This design was run with a modified .lib file in place of the original IHP SG13G2 PDK's. Gate delays, capacitances and power were changed (see the excerpt below), so these are not the results of the original IHP SG13G2. The PDK's .lef, .gds and wire RC files are unchanged.

**src/rtl/fifo_stream_out.sv**
```systemverilog
// fifo_stream_out: drains a one-cycle-latency FIFO read port into a valid/ready stream.
// Frame marking on m_last is compiled in when FIFO_STREAM_OUT_LAST_EN is defined.
module fifo_stream_out #(
  parameter int DATA_WIDTH = 8,
  parameter int FRAME_LEN  = 16
) (
  input  logic                  clk,
  input  logic                  rst,
  output logic                  rd_ena,
  input  logic [DATA_WIDTH-1:0] rd_dat,
  input  logic                  rd_empty,
  output logic                  m_valid,
  output logic [DATA_WIDTH-1:0] m_data,
  input  logic                  m_ready
`ifdef FIFO_STREAM_OUT_LAST_EN
  ,
  output logic                  m_last
`endif
);

  if (FRAME_LEN < 1) begin : g_bad_frame_len
    $error("fifo_stream_out: FRAME_LEN must be at least 1");
  end

  logic [DATA_WIDTH-1:0] buf_mem [2];
  logic [1:0]            cnt;
  logic                  inflight;
  logic                  head;
  logic                  tail;
  logic                  pop;
  logic [2:0]            occ_after_pop;

  assign m_valid = (cnt != 2'd0);
  assign m_data  = buf_mem[head];
  assign pop     = m_valid & m_ready;

  // Occupancy counts words already buffered plus the one returning from the FIFO,
  // minus the beat leaving this cycle; a new pop is issued only if a slot remains.
  // NOTE: every output of an always_comb is assigned on every path, so no latch is inferred.
  always_comb begin
    occ_after_pop = {1'b0, cnt} + {2'b00, inflight} - {2'b00, pop};
    rd_ena        = rst && !rd_empty && (occ_after_pop < 3'd2);
  end

  // NOTE: the two buffer entries are reset like any register so m_data reads 0 out of reset.
  always_ff @(posedge clk or negedge rst) begin
    if (!rst) begin
      buf_mem[0] <= '0;
      buf_mem[1] <= '0;
      cnt        <= 2'd0;
      inflight   <= 1'b0;
      head       <= 1'b0;
      tail       <= 1'b0;
    end else begin
      // NOTE: state updates use non-blocking assignments so every term reads pre-edge values.
      inflight <= rd_ena;
      if (inflight) begin
        buf_mem[tail] <= rd_dat;
        tail          <= ~tail;
      end
      if (pop) begin
        head <= ~head;
      end
      cnt <= cnt + {1'b0, inflight} - {1'b0, pop};
    end
  end

  a_cnt_bound : assert property (@(posedge clk) disable iff (!rst) cnt <= 2'd2);

`ifdef FIFO_STREAM_OUT_LAST_EN
  localparam int            IDX_W    = (FRAME_LEN > 1) ? $clog2(FRAME_LEN) : 1;
  localparam logic [IDX_W-1:0] LAST_IDX = IDX_W'(FRAME_LEN - 1);

  logic [IDX_W-1:0] beat_idx;
  logic             at_last;

  assign at_last = (beat_idx == LAST_IDX);
  assign m_last  = m_valid && at_last;

  always_ff @(posedge clk or negedge rst) begin
    if (!rst) begin
      beat_idx <= '0;
    end else if (pop) begin
      beat_idx <= at_last ? '0 : beat_idx + 1'b1;
    end
  end
`endif

endmodule

```
**config.mk**
```make
export PLATFORM = ihp-sg13g2
export DESIGN_NAME = fifo_stream_out
export DESIGN_NICKNAME = d
export VERILOG_FILES = /design/src/rtl/fifo_stream_out.sv
export SDC_FILE = /design/constraint.sdc
export NUM_CORES = 1
export LEC_CHECK = 0
export ABC_AREA = 1
export BUFFER_PORTS_ARGS = -buffer_cell sg13g2_buf_1
export CORE_MARGIN = 20
export CORE_UTILIZATION = 25
export DETAILED_ROUTE_END_ITERATION = 7
export LIB_FILES = /design/modified/sg13g2_stdcell_typ_1p20V_25C.lib
export MAX_ROUTING_LAYER = Metal4
export SLEW_MARGIN = 20
export SYNTH_ARGS = -nofsm -noshare
export SYNTH_HDL_FRONTEND = slang
export SYNTH_SLANG_ARGS = --single-unit
```
**constraint.sdc**
```tcl
create_clock -name clk -period 1.1 [get_ports clk]
set_clock_uncertainty 0.1 [all_clocks]
set_input_delay 0.055 -clock clk [delete_from_list [all_inputs] [get_ports clk]]
set_output_delay 0.055 -clock clk [all_outputs]
set_load 0.01 [all_outputs]
```
**ihp-sg13g2_excerpts/config.mk**
```make
# Some lines of ihp-sg13g2/config.mk
# The design's config.mk overrides what is set with ?=.
export DONT_USE_CELLS += \
sg13g2_lgcp_1 \
sg13g2_sighold \
sg13g2_slgcp_1 \
sg13g2_dfrbp_2
export MIN_ROUTING_LAYER    ?= Metal2
export MAX_ROUTING_LAYER    ?= Metal5
```
**ihp-sg13g2_excerpts/tech.lef**
```lef
# Some lines of ihp-sg13g2/lef/sg13g2_tech.lef
LAYER Metal1
  TYPE ROUTING ;
  DIRECTION HORIZONTAL ;
  PITCH 0.42 ;
  WIDTH 0.16 ;
END Metal1
LAYER Metal2
  TYPE ROUTING ;
  DIRECTION VERTICAL ;
  PITCH 0.48 ;
  WIDTH 0.20 ;
END Metal2
LAYER Metal3
  TYPE ROUTING ;
  DIRECTION HORIZONTAL ;
  PITCH 0.42 ;
  WIDTH 0.20 ;
END Metal3
LAYER Metal4
  TYPE ROUTING ;
  DIRECTION VERTICAL ;
  PITCH 0.48 ;
  WIDTH 0.20 ;
END Metal4
LAYER Metal5
  TYPE ROUTING ;
  DIRECTION HORIZONTAL ;
  PITCH 0.42 ;
  WIDTH 0.20 ;
END Metal5
# Some lines of ihp-sg13g2/lef/sg13g2_stdcell.lef
SITE CoreSite
  CLASS CORE ;
  SIZE 0.48 BY 3.78 ;
END CoreSite
```
**ihp-sg13g2_excerpts/setRC.tcl**
```tcl
# Some lines of ihp-sg13g2/setRC.tcl
# Resistance in kohm and capacitance in pF, per um of wire. Final timing uses extracted values instead.
set_layer_rc -layer Metal2 -resistance 2.53519E-03 -capacitance 1.69121E-04
set_layer_rc -layer Metal3 -resistance 1.54329E-03 -capacitance 1.82832E-04
set_layer_rc -layer Metal4 -resistance 6.31424E-04 -capacitance 1.66454E-04
set_layer_rc -layer Metal5 -resistance 6.84051E-04 -capacitance 8.57431E-05
set_wire_rc -signal -resistance 2.07259E-03 -capacitance 1.73072E-04
set_wire_rc -clock -resistance 2.48603E-03 -capacitance 1.44812E-04
```
**ihp-sg13g2_excerpts/modified/cells.lib**
```liberty
/* Modified .lib (not the original IHP SG13G2 values) */
/* Excerpt of the modified library that the flow read. It holds, for a selection of cell families,
   the type with the most total area after synthesis (run 1). Some cells of the worst setup path
   after synthesis (run 1) are included. Some of that path's arcs have their delay table, with only
   the index points near the path's slews and loads. Of an arc's conditions, only those that set its
   delay on the path are kept. The other tables are samples, cut to their first index points. Other
   cells, attributes and tables are omitted. */
/* /design/modified/sg13g2_stdcell_typ_1p20V_25C.lib (modified) */
library (sg13g2_stdcell_typ_1p20V_25C) {
  delay_model : table_lookup;
  capacitive_load_unit (1,pf);
  leakage_power_unit : "1pW";
  time_unit : "1ns";
  voltage_unit : "1V";
  nom_voltage : 1.2;
  power_lut_template (POWER_7x7ds1) {
    variable_1 : input_transition_time;
    variable_2 : total_output_net_capacitance;
  }
  lu_table_template (TIMING_DELAY_7x7ds1) {
    variable_1 : input_net_transition;
    variable_2 : total_output_net_capacitance;
  }
  power_lut_template (passive_POWER_7x1ds1) {
    variable_1 : input_transition_time;
  }
  cell (sg13g2_a21oi_1) {
    area : 9.072;
    cell_leakage_power : 75.5548;
    pin (Y) {
      direction : "output";
      function : "!((A1*A2)+B1)";
      internal_power () {
        related_pin : "B1";
        rise_power (POWER_7x7ds1) {
          index_1 ("0.0186, 0.0966, 0.174");
          index_2 ("0.001, 0.0234, 0.039");
          values ( \
            "0.00167563, 0.00200996, 0.00197912", \
            "0.00163122, 0.00182401, 0.00185989", \
            "0.00174628, 0.00176681, 0.00181127" \
          );
        }
      }
    }
    pin (A1) {
      direction : "input";
      capacitance : 0.00210974;
      rise_capacitance : 0.00209014;
      fall_capacitance : 0.00212934;
    }
    pin (A2) {
      direction : "input";
      capacitance : 0.00213464;
      rise_capacitance : 0.00216707;
      fall_capacitance : 0.00210221;
    }
    pin (B1) {
      direction : "input";
      capacitance : 0.0020148;
      rise_capacitance : 0.00206416;
      fall_capacitance : 0.00196545;
    }
  }
  cell (sg13g2_a21oi_2) {
    area : 14.5152;
    pin (Y) {
      direction : "output";
      function : "!((A1*A2)+B1)";
      timing () {
        related_pin : "A2";
        timing_sense : negative_unate;
        timing_type : combinational;
        cell_rise (TIMING_DELAY_7x7ds1) {
          index_1 ("0.0186, 0.0966");
          index_2 ("0.001, 0.0468");
          values ( \
            "0.0494655, 0.180151", \
            "0.0761921, 0.21229" \
          );
        }
      }
    }
    pin (A1) {
      direction : "input";
      capacitance : 0.00406913;
      rise_capacitance : 0.00403068;
      fall_capacitance : 0.00410757;
    }
    pin (A2) {
      direction : "input";
      capacitance : 0.0042562;
      rise_capacitance : 0.00431995;
      fall_capacitance : 0.00419244;
    }
    pin (B1) {
      direction : "input";
      capacitance : 0.00394808;
      rise_capacitance : 0.00404716;
      fall_capacitance : 0.00384899;
    }
  }
  cell (sg13g2_buf_2) {
    area : 9.072;
    cell_leakage_power : 116.189;
    pin (X) {
      direction : "output";
      function : "A";
      timing () {
        related_pin : "A";
        timing_sense : positive_unate;
        timing_type : combinational;
        cell_rise (TIMING_DELAY_7x7ds1) {
          index_1 ("0.0186, 0.0966");
          index_2 ("0.001, 0.0468");
          values ( \
            "0.0633572, 0.142608", \
            "0.105664, 0.186137" \
          );
        }
      }
    }
    pin (A) {
      direction : "input";
      capacitance : 0.00259307;
      rise_capacitance : 0.00263637;
      fall_capacitance : 0.00254976;
    }
  }
  cell (sg13g2_dfrbpq_1) {
    area : 48.9888;
    cell_leakage_power : 306.31;
    pin (Q) {
      direction : "output";
      function : "IQ";
      timing () {
        related_pin : "CLK";
        timing_sense : non_unate;
        timing_type : rising_edge;
        cell_rise (TIMING_DELAY_7x7ds1) {
          index_1 ("0.0186, 0.0966");
          index_2 ("0.001, 0.0234");
          values ( \
            "0.142244, 0.201616", \
            "0.176434, 0.236329" \
          );
        }
      }
    }
    pin (CLK) {
      direction : "input";
      capacitance : 0.00238192;
      rise_capacitance : 0.00255364;
      fall_capacitance : 0.00218159;
      internal_power () {
        rise_power (passive_POWER_7x1ds1) {
          index_1 ("0.0186, 0.0966");
          values ( \
            "0.0055234, 0.00533025" \
          );
        }
      }
    }
    pin (D) {
      direction : "input";
      capacitance : 0.00122087;
      rise_capacitance : 0.0012122;
      fall_capacitance : 0.00122956;
    }
    pin (RESET_B) {
      direction : "input";
      capacitance : 0.00437453;
      rise_capacitance : 0.00438307;
      fall_capacitance : 0.00436741;
    }
    ff (IQ,IQN) {
      clear : "RESET_B'";
      clocked_on : "CLK";
      next_state : "D";
    }
  }
  cell (sg13g2_inv_1) {
    area : 5.4432;
    cell_leakage_power : 31.5016;
    pin (Y) {
      direction : "output";
      function : "!(A)";
    }
    pin (A) {
      direction : "input";
      capacitance : 0.00295347;
      rise_capacitance : 0.00300678;
      fall_capacitance : 0.00290018;
    }
  }
  cell (sg13g2_inv_4) {
    area : 10.8864;
    pin (Y) {
      direction : "output";
      function : "!(A)";
      timing () {
        related_pin : "A";
        timing_sense : negative_unate;
        timing_type : combinational;
        cell_fall (TIMING_DELAY_7x7ds1) {
          index_1 ("0.0186, 0.0966");
          index_2 ("0.001, 0.0936, 0.156");
          values ( \
            "0.021144, 0.0937486, 0.139026", \
            "0.0415744, 0.15298, 0.202236" \
          );
        }
      }
    }
    pin (A) {
      direction : "input";
      capacitance : 0.0115577;
      rise_capacitance : 0.011765;
      fall_capacitance : 0.0113504;
    }
  }
  cell (sg13g2_mux2_1) {
    area : 18.144;
    cell_leakage_power : 100.999;
    pin (X) {
      direction : "output";
      function : "(!S*A0)+(S*A1)";
      timing () {
        related_pin : "A0";
        timing_sense : positive_unate;
        timing_type : combinational;
        cell_rise (TIMING_DELAY_7x7ds1) {
          index_1 ("0.0186, 0.0966");
          index_2 ("0.001, 0.0234");
          values ( \
            "0.12131, 0.229746", \
            "0.17584, 0.284787" \
          );
        }
      }
      internal_power () {
        related_pin : "S";
        rise_power (POWER_7x7ds1) {
          index_1 ("0.0186, 0.0966");
          index_2 ("0.001, 0.0234");
          values ( \
            "0.00653527, 0.00680931", \
            "0.00646951, 0.00672965" \
          );
        }
      }
    }
    pin (A0) {
      direction : "input";
      capacitance : 0.00275274;
      rise_capacitance : 0.00279478;
      fall_capacitance : 0.0027107;
    }
    pin (A1) {
      direction : "input";
      capacitance : 0.00285576;
      rise_capacitance : 0.00289763;
      fall_capacitance : 0.0028139;
    }
    pin (S) {
      direction : "input";
      capacitance : 0.00499981;
      rise_capacitance : 0.00504562;
      fall_capacitance : 0.00495399;
    }
  }
  cell (sg13g2_nor2_1) {
    area : 7.2576;
    cell_leakage_power : 41.4618;
    pin (Y) {
      direction : "output";
      function : "!(A+B)";
    }
    pin (A) {
      direction : "input";
      capacitance : 0.00270621;
      rise_capacitance : 0.00268084;
      fall_capacitance : 0.00273157;
    }
    pin (B) {
      direction : "input";
      capacitance : 0.00259796;
      rise_capacitance : 0.00266357;
      fall_capacitance : 0.00253235;
    }
  }
  cell (sg13g2_nor2b_1) {
    area : 9.072;
    pin (Y) {
      direction : "output";
      function : "!(A+!B_N)";
      timing () {
        related_pin : "A";
        timing_sense : negative_unate;
        timing_type : combinational;
        cell_fall (TIMING_DELAY_7x7ds1) {
          index_1 ("0.0186, 0.0966");
          index_2 ("0.001, 0.0234");
          values ( \
            "0.0258006, 0.0869807", \
            "0.0508335, 0.14135" \
          );
        }
      }
    }
    pin (A) {
      direction : "input";
      capacitance : 0.0026019;
      rise_capacitance : 0.00266767;
      fall_capacitance : 0.00253613;
    }
    pin (B_N) {
      direction : "input";
      capacitance : 0.00201668;
      rise_capacitance : 0.00204356;
      fall_capacitance : 0.00198981;
    }
  }
  cell (sg13g2_xnor2_1) {
    area : 14.5152;
    cell_leakage_power : 74.0115;
    pin (Y) {
      direction : "output";
      function : "!(A^B)";
      timing () {
        related_pin : "B";
        timing_sense : positive_unate;
        timing_type : combinational;
        when : "A";
        cell_rise (TIMING_DELAY_7x7ds1) {
          index_1 ("0.0186, 0.0966");
          index_2 ("0.001, 0.0234");
          values ( \
            "0.0694333, 0.137594", \
            "0.102338, 0.172035" \
          );
        }
        cell_fall (TIMING_DELAY_7x7ds1) {
          index_1 ("0.0186, 0.0966, 0.174");
          index_2 ("0.001, 0.0234");
          values ( \
            "0.0733787, 0.166454", \
            "0.106037, 0.201573", \
            "0.127243, 0.223959" \
          );
        }
      }
    }
    pin (A) {
      direction : "input";
      capacitance : 0.00416012;
      rise_capacitance : 0.00418469;
      fall_capacitance : 0.00413556;
    }
    pin (B) {
      direction : "input";
      capacitance : 0.00376535;
      rise_capacitance : 0.00378111;
      fall_capacitance : 0.00374959;
    }
  }
}
```
The following results are with the modified .lib, not the original.
---- Yosys cells after proc, flatten, opt, wreduce, memory -nomap -nowiden ----
Cells that the tools add are included.
word-level totals
  ROM bits ................................ 0
  register bits ........................... 21
  memory bits (writable) .................. 0
  memories ................................ 0
  bits of input ports ..................... 12
  output and inout bits ................... 10
  logic and storage cells ................. 30
  bits in latches ......................... 0
cells by class
  mux-type cells .......................... 6
  shift-type cells ........................ 0
  reduce and logical (&&, ||, !) cells .... 5
  bitwise operators ....................... 5
  multipliers ............................. 0
  div/mod/pow operators ................... 0
  eq/ne operators ......................... 0
  $lt $le $gt $ge ......................... 4
  add/sub/neg operators ................... 4
operators by type and width
  cell                                                                   count
  8-bit 2-to-1 mux                                                       4
  16-bit bitwise mux                                                     1
  8-bit demux with 1-bit select                                          1
  2-bit >= comparator (second input constant)                            2
  1-bit inverter with 2-bit output                                       2
  2-bit by 1-bit adder with 3-bit output                                 1
  1-bit logical AND                                                      3
  3-bit by 2-bit < comparator with 1-bit output (second input constant)  1
  3-bit by 1-bit subtractor with 3-bit output                            1
  2-bit by 1-bit adder with 2-bit output                                 1
  2-bit by 1-bit < comparator with 1-bit output (second input constant)  1
  1-bit inverter                                                         2
  2-bit nonzero test                                                     1
  2-bit by 1-bit subtractor with 2-bit output                            1
  1-bit bitwise AND                                                      1
  1-bit zero test                                                        1

---- Longest topological paths before layout ----
Gate-level depths: netlist (run 1).
  depth after elaboration ................. 6
  gate-level depth with buffers ........... 6
  depth with buffers taken out ............ 6

---- Least setup slack after synthesis (run 1) ----
Ideal clock, no wire load.
  path kind ............................... register to register
  start ................................... reg cnt[1]
  end ..................................... reg inflight
  stages on the path, launching flop included .. 7
  arrival time ............................ 0.658 ns
  slack ................................... 0.218 ns
  clock period less this slack ............ 0.882 ns
  library setup time ...................... 0.124 ns
  buffers on the path ..................... 0
  path through ............................ dfrbpq_1 -> inv_4 -> a21oi_2 -> xnor2_1 -> nor2b_1 -> xnor2_1 -> nor2b_2
on the way
  cells in the longest elaborated chain, start to end .. 5
  elaborated cells between the ends (all ways) .. 6
  those cells by class .................... add/sub (2); order compare (1); bitwise (1); reduce/logical (2)
RTL lines
  item                                                                                            line  source
  from (decl)                                                                                     26    logic [1:0] cnt;
  from (signal assigned)                                                                          64    cnt <= cnt + {1'b0, inflight} - {1'b0, pop};
  parallel branches: the longest is 2 deep, another holds 2-bit by 1-bit adder with 3-bit output  --
  3-bit by 1-bit subtractor with 3-bit output *                                                   41    occ_after_pop = {1'b0, cnt} + {2'b00, inflight} - {2'b00, pop};
  named net occ_after_pop[1]                                                                      31    logic [2:0] occ_after_pop;
  3-bit by 2-bit < comparator with 1-bit output *                                                 42    rd_ena = rst && !rd_empty && (occ_after_pop < 3'd2);
  1-bit logical AND *                                                                             42
  named net rd_ena                                                                                9     output logic rd_ena,
  to (signal assigned)                                                                            56    inflight <= rd_ena;
  to (decl)                                                                                       27    logic inflight;
Mark *: on every way through the listed nets, which the timed path passes.
A chain may end at the register's enable or synchronous reset.

---- Final worst setup path (run 1) ----
  start ................................... reg cnt[1]
  end ..................................... out rd_ena
on the way
  cells in the longest elaborated chain, start to end .. 5
  elaborated cells between the ends (all ways) .. 6
  those cells by class .................... add/sub (2); order compare (1); bitwise (1); reduce/logical (2)
RTL lines
  item                                                                                            line
  parallel branches: the longest is 2 deep, another holds 2-bit by 1-bit adder with 3-bit output  --
  3-bit by 1-bit subtractor with 3-bit output *                                                   41
  3-bit by 2-bit < comparator with 1-bit output *                                                 42
  1-bit logical AND *                                                                             42
  to (decl)                                                                                       9
Every way passes the cells marked *.

---- Use of the excerpt's cells after synthesis (run 1) ----
cells by type
  cell type                     count  area (um^2)
  dfrbpq_1                      21     1,028.8
  a21oi_1                       16     145.2
  mux2_1                        8      145.2
  nor2_1                        17     123.4
  xnor2_1                       4      58.1
  inv_1                         10     54.4
  buf_2                         3      27.2
  inv_4                         2      21.8
  a21oi_2                       1      14.5
  nor2b_1                       1      9.1
  types not in the excerpt (6)  10     116.1
  total                         93     1,743.6

---- Cell delays on the worst setup path before layout (run 1) ----
Ideal clock, no wire load.
start of the path
  path kind ............................... register to register
  launch clock arrival .................... 0.0000 ns
arcs
  cell type  pins    edge in and out  input slew (ns)  load capacitance (pF)  cell delay (ns)  output arrival (ns)
  dfrbpq_1   CLK->Q  rise->rise       0.0000           0.0211                 0.1872           0.1872
  inv_4      A->Y    rise->fall       0.0857           0.0069                 0.0455           0.2327
  a21oi_2    A2->Y   fall->rise       0.0297           0.0076                 0.0723           0.3050
  xnor2_1    B->Y    rise->rise       0.0565           0.0064                 0.1022           0.4072
  nor2b_1    A->Y    rise->fall       0.0899           0.0038                 0.0595           0.4667
  xnor2_1    B->Y    fall->fall       0.0390           0.0061                 0.1034           0.5701
  nor2b_2    A->Y    fall->rise       0.0618           0.0112                 0.0877           0.6578
at the end point
  arrival time ............................ 0.6578 ns
  data required time ...................... 0.8759 ns
  slack ................................... 0.2182 ns

The following results are with the modified .lib, not the original.
==> run metrics, run 1 <==
Sink Count=21; top cell type's share of synthesized area=59.0%; tap cells=0; Placement Setup Slack=0.124 ns; count of pins over their slew limit=0; # rows=21; max-fanout violation count=0; initial antenna violation count=0; Layout Cells excl Fill=146; Req. time, crit path=0.94 ns; Clock transition at path regs=0.04 ns; MaxCap Viol Count=0; RR Startpoint=cnt[1]; FMAX=872 MHz; sequential cell area fraction in the yosys report=59.0%; share of layout cells above drive strength 1=19.2%; period utilization=104%; largest net degree at the start of global routing=9; CTS root buf=buf_4; mapped cell area=1740 um^2; global route total overflow=0; ANT cells=0; Synth top cells by count=21 x dfrbpq_1, 17 x nor2_1, 16 x a21oi_1, 10 x inv_1, 8 x mux2_1; failing checks=negative setup slack; Synthesis Warnings=1; DIE HEIGHT=124 um; Cell variety after synth=16; Initial Utilization=26.5%; CP Max Fanout=3; Final nets=157; Final Hold Viols=0; Total Power=1.96 mW; CTS H-tree depth=2; final worst slack=-0.0467 ns; Synth Register Bits=21; full die area=15300 um^2; Num CTS Buffers=5; Primary FF master, synth=dfrbpq_1; port buffer count=21; P_leak=140 nW; Worst EP arrival=0.99 ns; first-pass GRT wire length=4.80 mm; final core utilization=34.7%; final hold slack=0.0345 ns; ranking of synthesized cells by area=dfrbpq_1 59%, a21oi_1 8.3%, mux2_1 8.3%; die span in x=124 um; worst-margin pin slew=0.211 ns; Peak VDD IR=6620 uV; Max transition margin=91.6%; count leader, synth=dfrbpq_1; Syn Area/Cell=18.7 um^2; Final Routed Wirelength=2.98 mm; Placed Area=1930 um^2; vias in the first global route=790; net count after synthesis=105; CTS tree=built; CP Class=flip-flop to primary output; Placeable Area=6590 um^2; crit path launch=cnt[1]; CP Launch Type=flip-flop; setup total negative slack=-0.0467 ns; DRC Markers=0; GRT Overall Usage=4.01%; crit path time final=1.15 ns; area leader, netlist=dfrbpq_1; final setup vio count=1; area growth from synthesis to final layout=31.1%; outcome=finished, violations left; IO Count=22; routed via count=723; crit end category=primary output; initial DRC count=39; first-pass iteration count of the detailed router=4; PwrDens=858 nW/um^2; post-route design area=2290 um^2; drt wl/cell=20.4 um; placed insts=119; Via density=4.95; hpwl dp=2.30 mm; clk buf depth=2; clock latency on the worst-skew pair=0.21 ns; gpl congestion=0.642; synthesized instance count=93; RSZ-0062 raised after global routing=true; min-delay worst type=primary input to async pin; Final ANT Viol Nets=0
-- where the power goes --
| group | switching [mW] | total, mW | internal [mW] |
|---|---|---|---|
| combinational | 0.375 | 0.752 | 0.377 |
| clock | 0.151 | 0.334 | 0.183 |
| sequential | 0.139 | 0.876 | 0.737 |
-- worst paths after layout --
kind	to	slack [ns]	depth (start not counted)
max	rd_ena	-0.05	6
min	cnt[1]	0.03	1
min reg2reg	tail	0.17	1
min in group clk	head	0.06	5
max reg2reg	cnt[0]	0.02	9
max in group asynchronous	buf_mem[3]	0.57	2
-- cell usage in the layout, fill, tap and decap left out, drive strengths merged --
cell	n
buf	47
dfrbpq	21
nor2	19
a21oi	17
inv	14
dlygate4sd3	9
mux2	8
xnor2	4
nor2b	3
nor3	2
xor2	2
-- cell type report --
class | count | area, um^2
clock buffer | 8 | 99.8
fill | 420 | 4310
inverter | 14 | 90.7
multi-input combinational | 55 | 608
sequential | 21 | 1030
timing repair buffer | 48 | 454
-- metal layers --
metal / up-vias / wire, um / global-route usage (%)
Metal1: 415 / - / -
Metal2: 302 / 1650 / 7.10
Metal3: 6 / 1320 / 4.69
Metal4: 0 / 13 / 0
Metal5: - / 0 / -
-- timing repair --
action                                  in CTS  in global routing
setup buffers                                7                  4
endpoints found under the setup margin       7                  8
resized for setup                            6                  5
endpoints found under the hold margin       17                  0
pin swaps                                    1                  2
hold buffers                                 9                  0
-- critical path: stages (launching register included) --
cell      delay, ns
dfrbpq_2       0.20
nor2_2         0.06
nor3_2         0.12
nor2_2         0.07
nor3_2         0.09
nor2b_2        0.15
buf_2          0.11
-- cells by family after synthesis --
kind of cell / synth area share, %
flip-flops: 59.0
AO/OA/AOI/OAI: 9.16
XOR/XNOR: 4.99
buffers and inverters: 6.76
AND/OR/NAND/NOR: 11.8
multiplexers: 8.32
-- registers in the layout (all words and copies together), names as in the netlist --
name      count
buf_mem      16
cnt           2
head          1
inflight      1
tail          1
(Power assumes the default switching activity.)
==> run 2, diff against run 1 <==
Settings changed: BUFFER_PORTS_ARGS -buffer_cell sg13g2_buf_1 to -buffer_cell sg13g2_buf_2, CORE_UTILIZATION 25 to 40.
The following results are with the modified .lib, not the original.
==> run 2 against run 1 <==
The flow still finishes with violations (negative setup slack); worst setup slack got worse by 0.091 ns; sequential power decreased by 1%; largest cell class unchanged; highest routed layer unchanged; cell area increased by 1.3%; critical path type unchanged; combinational power increased by 12%; via count increased by 5.4%; die area decreased by 26%; critical path depth increased by 2; flip-flop and latch count unchanged.
==> run metrics, run 2 (synthesized netlist as in run 1, its figures left out) <==
drt wl/cell=21.0 um; DIE HEIGHT=106 um; DRC Markers=0; Via density=5.18; FMAX=808 MHz; CTS tree=built; port buffer count=21; Largest register FFs=16; top flop regs=buf_mem: 16 flops, cnt: 2 flops; largest net degree at the start of global routing=9; full die area=11200 um^2; initial DRC count=41; vias in the first global route=790; area growth from synthesis to final layout=32.9%; most flop-heavy register=buf_mem; worst-margin pin slew=0.143 ns; Num CTS Buffers=5; routed via count=762; hpwl dp=2.32 mm; clk buf depth=2; FILL cells=219; CP Class=flip-flop to primary output; Slowest-stage cell, CP=dfrbpq_2; gpl congestion=0.609; tap cells=0; outcome=finished, violations left; WL Metal4=23 um; Metal3 routed WL=1.28 mm; ANT cells=0; Req. time, crit path=0.94 ns; period utilization=112%; max-fanout violation count=0; Max transition margin=94.3%; crit-path max cell delay=0.19 ns; first-pass GRT wire length=4.77 mm; Sink Count=21; crit end category=primary output; FF/Latch Area=1030 um^2; Final ANT Viol Nets=0; Worst EP arrival=1.08 ns; MaxCap Viol Count=0; Initial Utilization=43.8%; IO Count=22; CP Launch Type=flip-flop; final worst slack=-0.137 ns; Placed Area=1980 um^2; first-pass iteration count of the detailed router=4; Clock transition at path regs=0.07 ns; Final Hold Viols=0; placed insts=119; Peak VDD IR=5760 uV; GRT Overall Usage=5.66%; RSZ-0062 raised after global routing=true; initial antenna violation count=0; commonest non-fill, non-tap cells in the layout=34 x buf_2, 18 x dfrbpq_1, 17 x nor2_1; crit path time final=1.24 ns; share of layout cells above drive strength 1=34.0%; die span in x=106 um; Final nets=158; CTS root buf=buf_2; final setup vio count=2; min-delay worst type=primary input to async pin; clock latency on the worst-skew pair=0.22 ns; crit-path cells=buf_2 > inv_2 > a21oi_2 > xnor2_1 > nor2b_1 > xnor2_1 > nor2b_2 > buf_2; count of pins over their slew limit=0; PwrDens=854 nW/um^2; post-route design area=2320 um^2; # rows=16; CTS H-tree depth=2; CP Max Fanout=3; failing checks=negative setup slack; P_leak=59.9 nW; Multi-input gate area=604 um^2; wl on Metal2=1.79 mm; most common cell after layout, fill and taps aside=buf_2; global route total overflow=0; Final Routed Wirelength=3.09 mm; Layout Cells excl Fill=147; Placeable Area=3980 um^2
-- run 2: changes by cell type in the layout (fill, tap and decap cells not counted) --
cell           before  now
buf_2               7   34
buf_1              34   11
buf_4               5    1
dlygate4sd2_1       0    1
nor2_1             16   17
nor2_2              3    2
-- run 2: cell type report --
cell class | count | share of cell area (%)
timing repair buffer | 49 | 22.2
sequential | 21 | 44.6
multi-input combinational | 55 | 26.1
clock buffer | 8 | 3.13
inverter | 14 | 3.92
-- run 2: power breakdown --
group	internal [mW]	total, mW	switching (mW)
registers	0.733	0.864	0.131
clock network	0.119	0.274	0.155
logic	0.442	0.840	0.399
-- run 2: layer usage --
| metal | vias up | share of wire, % | GRT usage [%] |
|---|---|---|---|
| Metal5 | - | 0 | - |
| Metal4 | 0 | 0.74 | 0 |
| Metal3 | 4 | 41 | 6.09 |
| Metal2 | 343 | 58 | 10.7 |
| Metal1 | 415 | - | - |
-- run 2: through the flow --
| stage | worst slack, ns | utilization, % | TNS [ns] | hold slack (ns) | power, mW |
|---|---|---|---|---|---|
| 6_report | -0.137 | 58.3 | -0.243 | 0.0457 | 1.98 |
| 5_1_grt | -0.245 | 58.3 | -0.468 | 0.0291 | 2.14 |
| 4_1_cts | -0.129 | 56.3 | -0.129 | 0.0303 | 1.89 |
| 3_5_place_dp | 0.110 | 49.8 | 0 | 0.150 | 1.56 |
| 3_3_place_gp | 0.147 | 49.8 | 0 | 0.142 | 1.52 |
| 2_1_floorplan | 0.218 | - | 0 | 0.0433 | 1.26 |
-- run 2: timing repair --
action	in CTS	in global routing
hold buffers	10	0
resized for setup	5	2
pin swaps	0	2
setup buffers	0	10
endpoints found under the hold margin	18	0
setup endpoints to repair	6	6
-- run 2: final timing paths --
check	slack (ns)	startpoint	depth (start not counted)	end
worst max-delay path	-0.14	cnt[0]	8	rd_ena
max in group asynchronous	0.65	rst	3	buf_mem[5]
min in group clk	0.11	rst	5	inflight
worst min-delay path	0.05	rst	2	buf_mem[3]
worst min register to register	0.17	tail	1	tail
worst max register to register	-0.11	cnt[0]	10	cnt[1]
-- run 2: critical path, delay by kind of cell, from the launching register on --
kind	cells	cell delay, ns
AO/OA/AOI/OAI	1	0.05
XOR/XNOR	2	0.22
buffers and inverters	3	0.24
flip-flops	1	0.19
AND/OR/NAND/NOR	2	0.17
==> run 3, diff against run 2 <==
==> constraint.sdc (replaced) <==
create_clock -name clk -period 1.1 [get_ports clk]
set_clock_uncertainty 0.1 [all_clocks]
set_input_delay 0 -clock clk [delete_from_list [all_inputs] [get_ports clk]]
set_output_delay 0 -clock clk [all_outputs]
set_load 0.01 [all_outputs]
The following results are with the modified .lib, not the original.
==> run 3 against run 2 <==
The run ends with negative hold slack, negative setup slack unresolved; cell count decreased by 4.1%; sequential power about the same; flip-flop and latch count unchanged; critical endpoint unchanged; wire length decreased by 3.6%; combinational power decreased by 15%; clock power about the same; non-clock buffer count decreased by 6; highest routed layer unchanged.
==> run metrics, run 3 (synthesized netlist as in run 1, its figures left out) <==
final hold slack=-0.0938 ns; area growth from synthesis to final layout=28.5%; CTS tree=built; crit end category=primary output; DRC Markers=0; min-delay worst type=primary input to flip-flop; crit-path max cell delay=0.21 ns; global route total overflow=0; first-pass iteration count of the detailed router=4; tap cells=0; Final ANT Viol Nets=0; Reg2Reg Setup Slack=0.14 ns; net switching power of the design=636 uW; Sink Count=21; commonest non-fill, non-tap cells in the layout=32 x buf_2, 18 x dfrbpq_1, 17 x nor2_1; initial DRC count=26; failing checks=negative hold slack, negative setup slack; GRT Overall Usage=5.68%; switching share of power=34.4%; drt wl/cell=21.2 um; CP Launch Type=flip-flop; ANT cells=0; max-fanout violation count=0; sequential power share=46.8%; # rows=16; wl on Metal2=1.77 mm; full die area=11200 um^2; Req. time, crit path=1.00 ns; Total Power=1.85 mW; die span in x=106 um; Final nets=152; placed insts=119; IO Count=22; clock latency on the worst-skew pair=0.22 ns; CP Max Fanout=4; final worst slack=-0.00420 ns; RSZ-0062 raised after global routing=true; count of pins over their slew limit=0; Placeable Area=3980 um^2; Peak VDD IR=6400 uV; largest net degree at the start of global routing=9; DIE HEIGHT=106 um; Post-CTS Hold Buffers=11; period utilization=100%; most flop-heavy register=buf_mem; Initial Utilization=43.8%; port buffer count=21; CTS H-tree depth=2; crit-path cells=nor2_2 > nor3_2 > nor2_1 > nor3_1 > nor2b_2 > buf_2; Final Routed Wirelength=2.98 mm; routed via count=713; clk buf depth=2; outcome=finished, violations left; crit path time final=1.10 ns; Final Hold Viols=1; final setup vio count=1; Placement Setup Slack=0.160 ns; PwrDens=825 nW/um^2; Layout Cells excl Fill=141; Logic pwr share=38.6%; most common cell after layout, fill and taps aside=buf_2; Slowest-stage cell, CP=dfrbpq_2; vias in the first global route=790; Clock transition at path regs=0.07 ns; Largest register FFs=16; Worst EP arrival=1.00 ns; gpl congestion=0.609; CTS root buf=buf_2; FILL cells=221; top flop regs=buf_mem: 16 flops, cnt: 2 flops; first-pass GRT wire length=4.92 mm; CP Class=flip-flop to primary output; WL Metal4=16 um; worst-margin pin slew=0.233 ns; MaxCap Viol Count=0; FMAX=906 MHz; Internal=1.21 mW; Clock Power Share=14.6%; initial antenna violation count=0; Via density=5.06; hpwl dp=2.25 mm; Metal3 routed WL=1.20 mm; Num CTS Buffers=5; share of layout cells above drive strength 1=31.9%; P_leak=61.8 nW; Max transition margin=90.7%
## run 3: cell type report
type	count	area [um^2]	share of cell area (%)
sequential	21	1030	46.2
multi-input combinational	55	597	26.6
timing repair buffer	43	446	19.9
inverter	14	90.7	4.05
clock buffer	8	72.6	3.24
## run 3: worst paths after layout
path                                from          end  depth (start not counted)
worst max-delay path              cnt[0]       rd_ena                          6
worst min-delay path             m_ready         head                          4
worst max register to register  inflight   buf_mem[8]                          5
worst min register to register      tail         tail                          1
max in group asynchronous            rst   buf_mem[5]                          3
min in group asynchronous            rst  buf_mem[14]                          2
## run 3: metrics by stage
| stage | util (%) | hold WS, ns | setup TNS, ns | instance area [um^2] |
|---|---|---|---|---|
| floorplan | - | -0.0117 | 0 | 1740 |
| global placement | 49.5 | 0.0846 | 0 | 1970 |
| detailed placement | 49.5 | 0.0918 | 0 | 1970 |
| CTS | 55.9 | -0.0209 | -0.0330 | 2220 |
| global route | 56.3 | -0.0798 | -0.0966 | 2240 |
| finish | 56.3 | -0.0938 | -0.00420 | 2240 |
## run 3: critical path, delay by kind of cell, from the launching register on
family	cells	cell delay, ns
flip-flops	1	0.21
buffers and inverters	1	0.11
AND/OR/NAND/NOR	5	0.49
## run 3: what timing repair did
item | CTS | global route
setup buffers | 0 | 4
pin swaps | 0 | 2
gates resized for setup | 3 | 0
cloned | 0 | 0
endpoints found under the hold margin | 20 | 1
endpoints found under the setup margin | 4 | 5
## run 3: power by group through the flow
| stage | Combinational [mW] | Sequential (mW) | Clock (mW) |
|---|---|---|---|
| floorplan | 0.438 | 0.827 | 0 |
| global placement | 0.635 | 0.886 | 0 |
| detailed placement | 0.653 | 0.892 | 0 |
| CTS | 0.702 | 0.889 | 0.281 |
| global route | 0.826 | 0.888 | 0.307 |
| finish | 0.712 | 0.865 | 0.271 |
## run 3: metal layers
metal / GRT usage (%) / share of wire (%) / vias to the layer above
Metal5: - / 0 / -
Metal3: 5.86 / 40 / 2
Metal2: 11.1 / 59 / 307
Metal1: - / - / 404
Metal4: 0 / 0.54 / 0
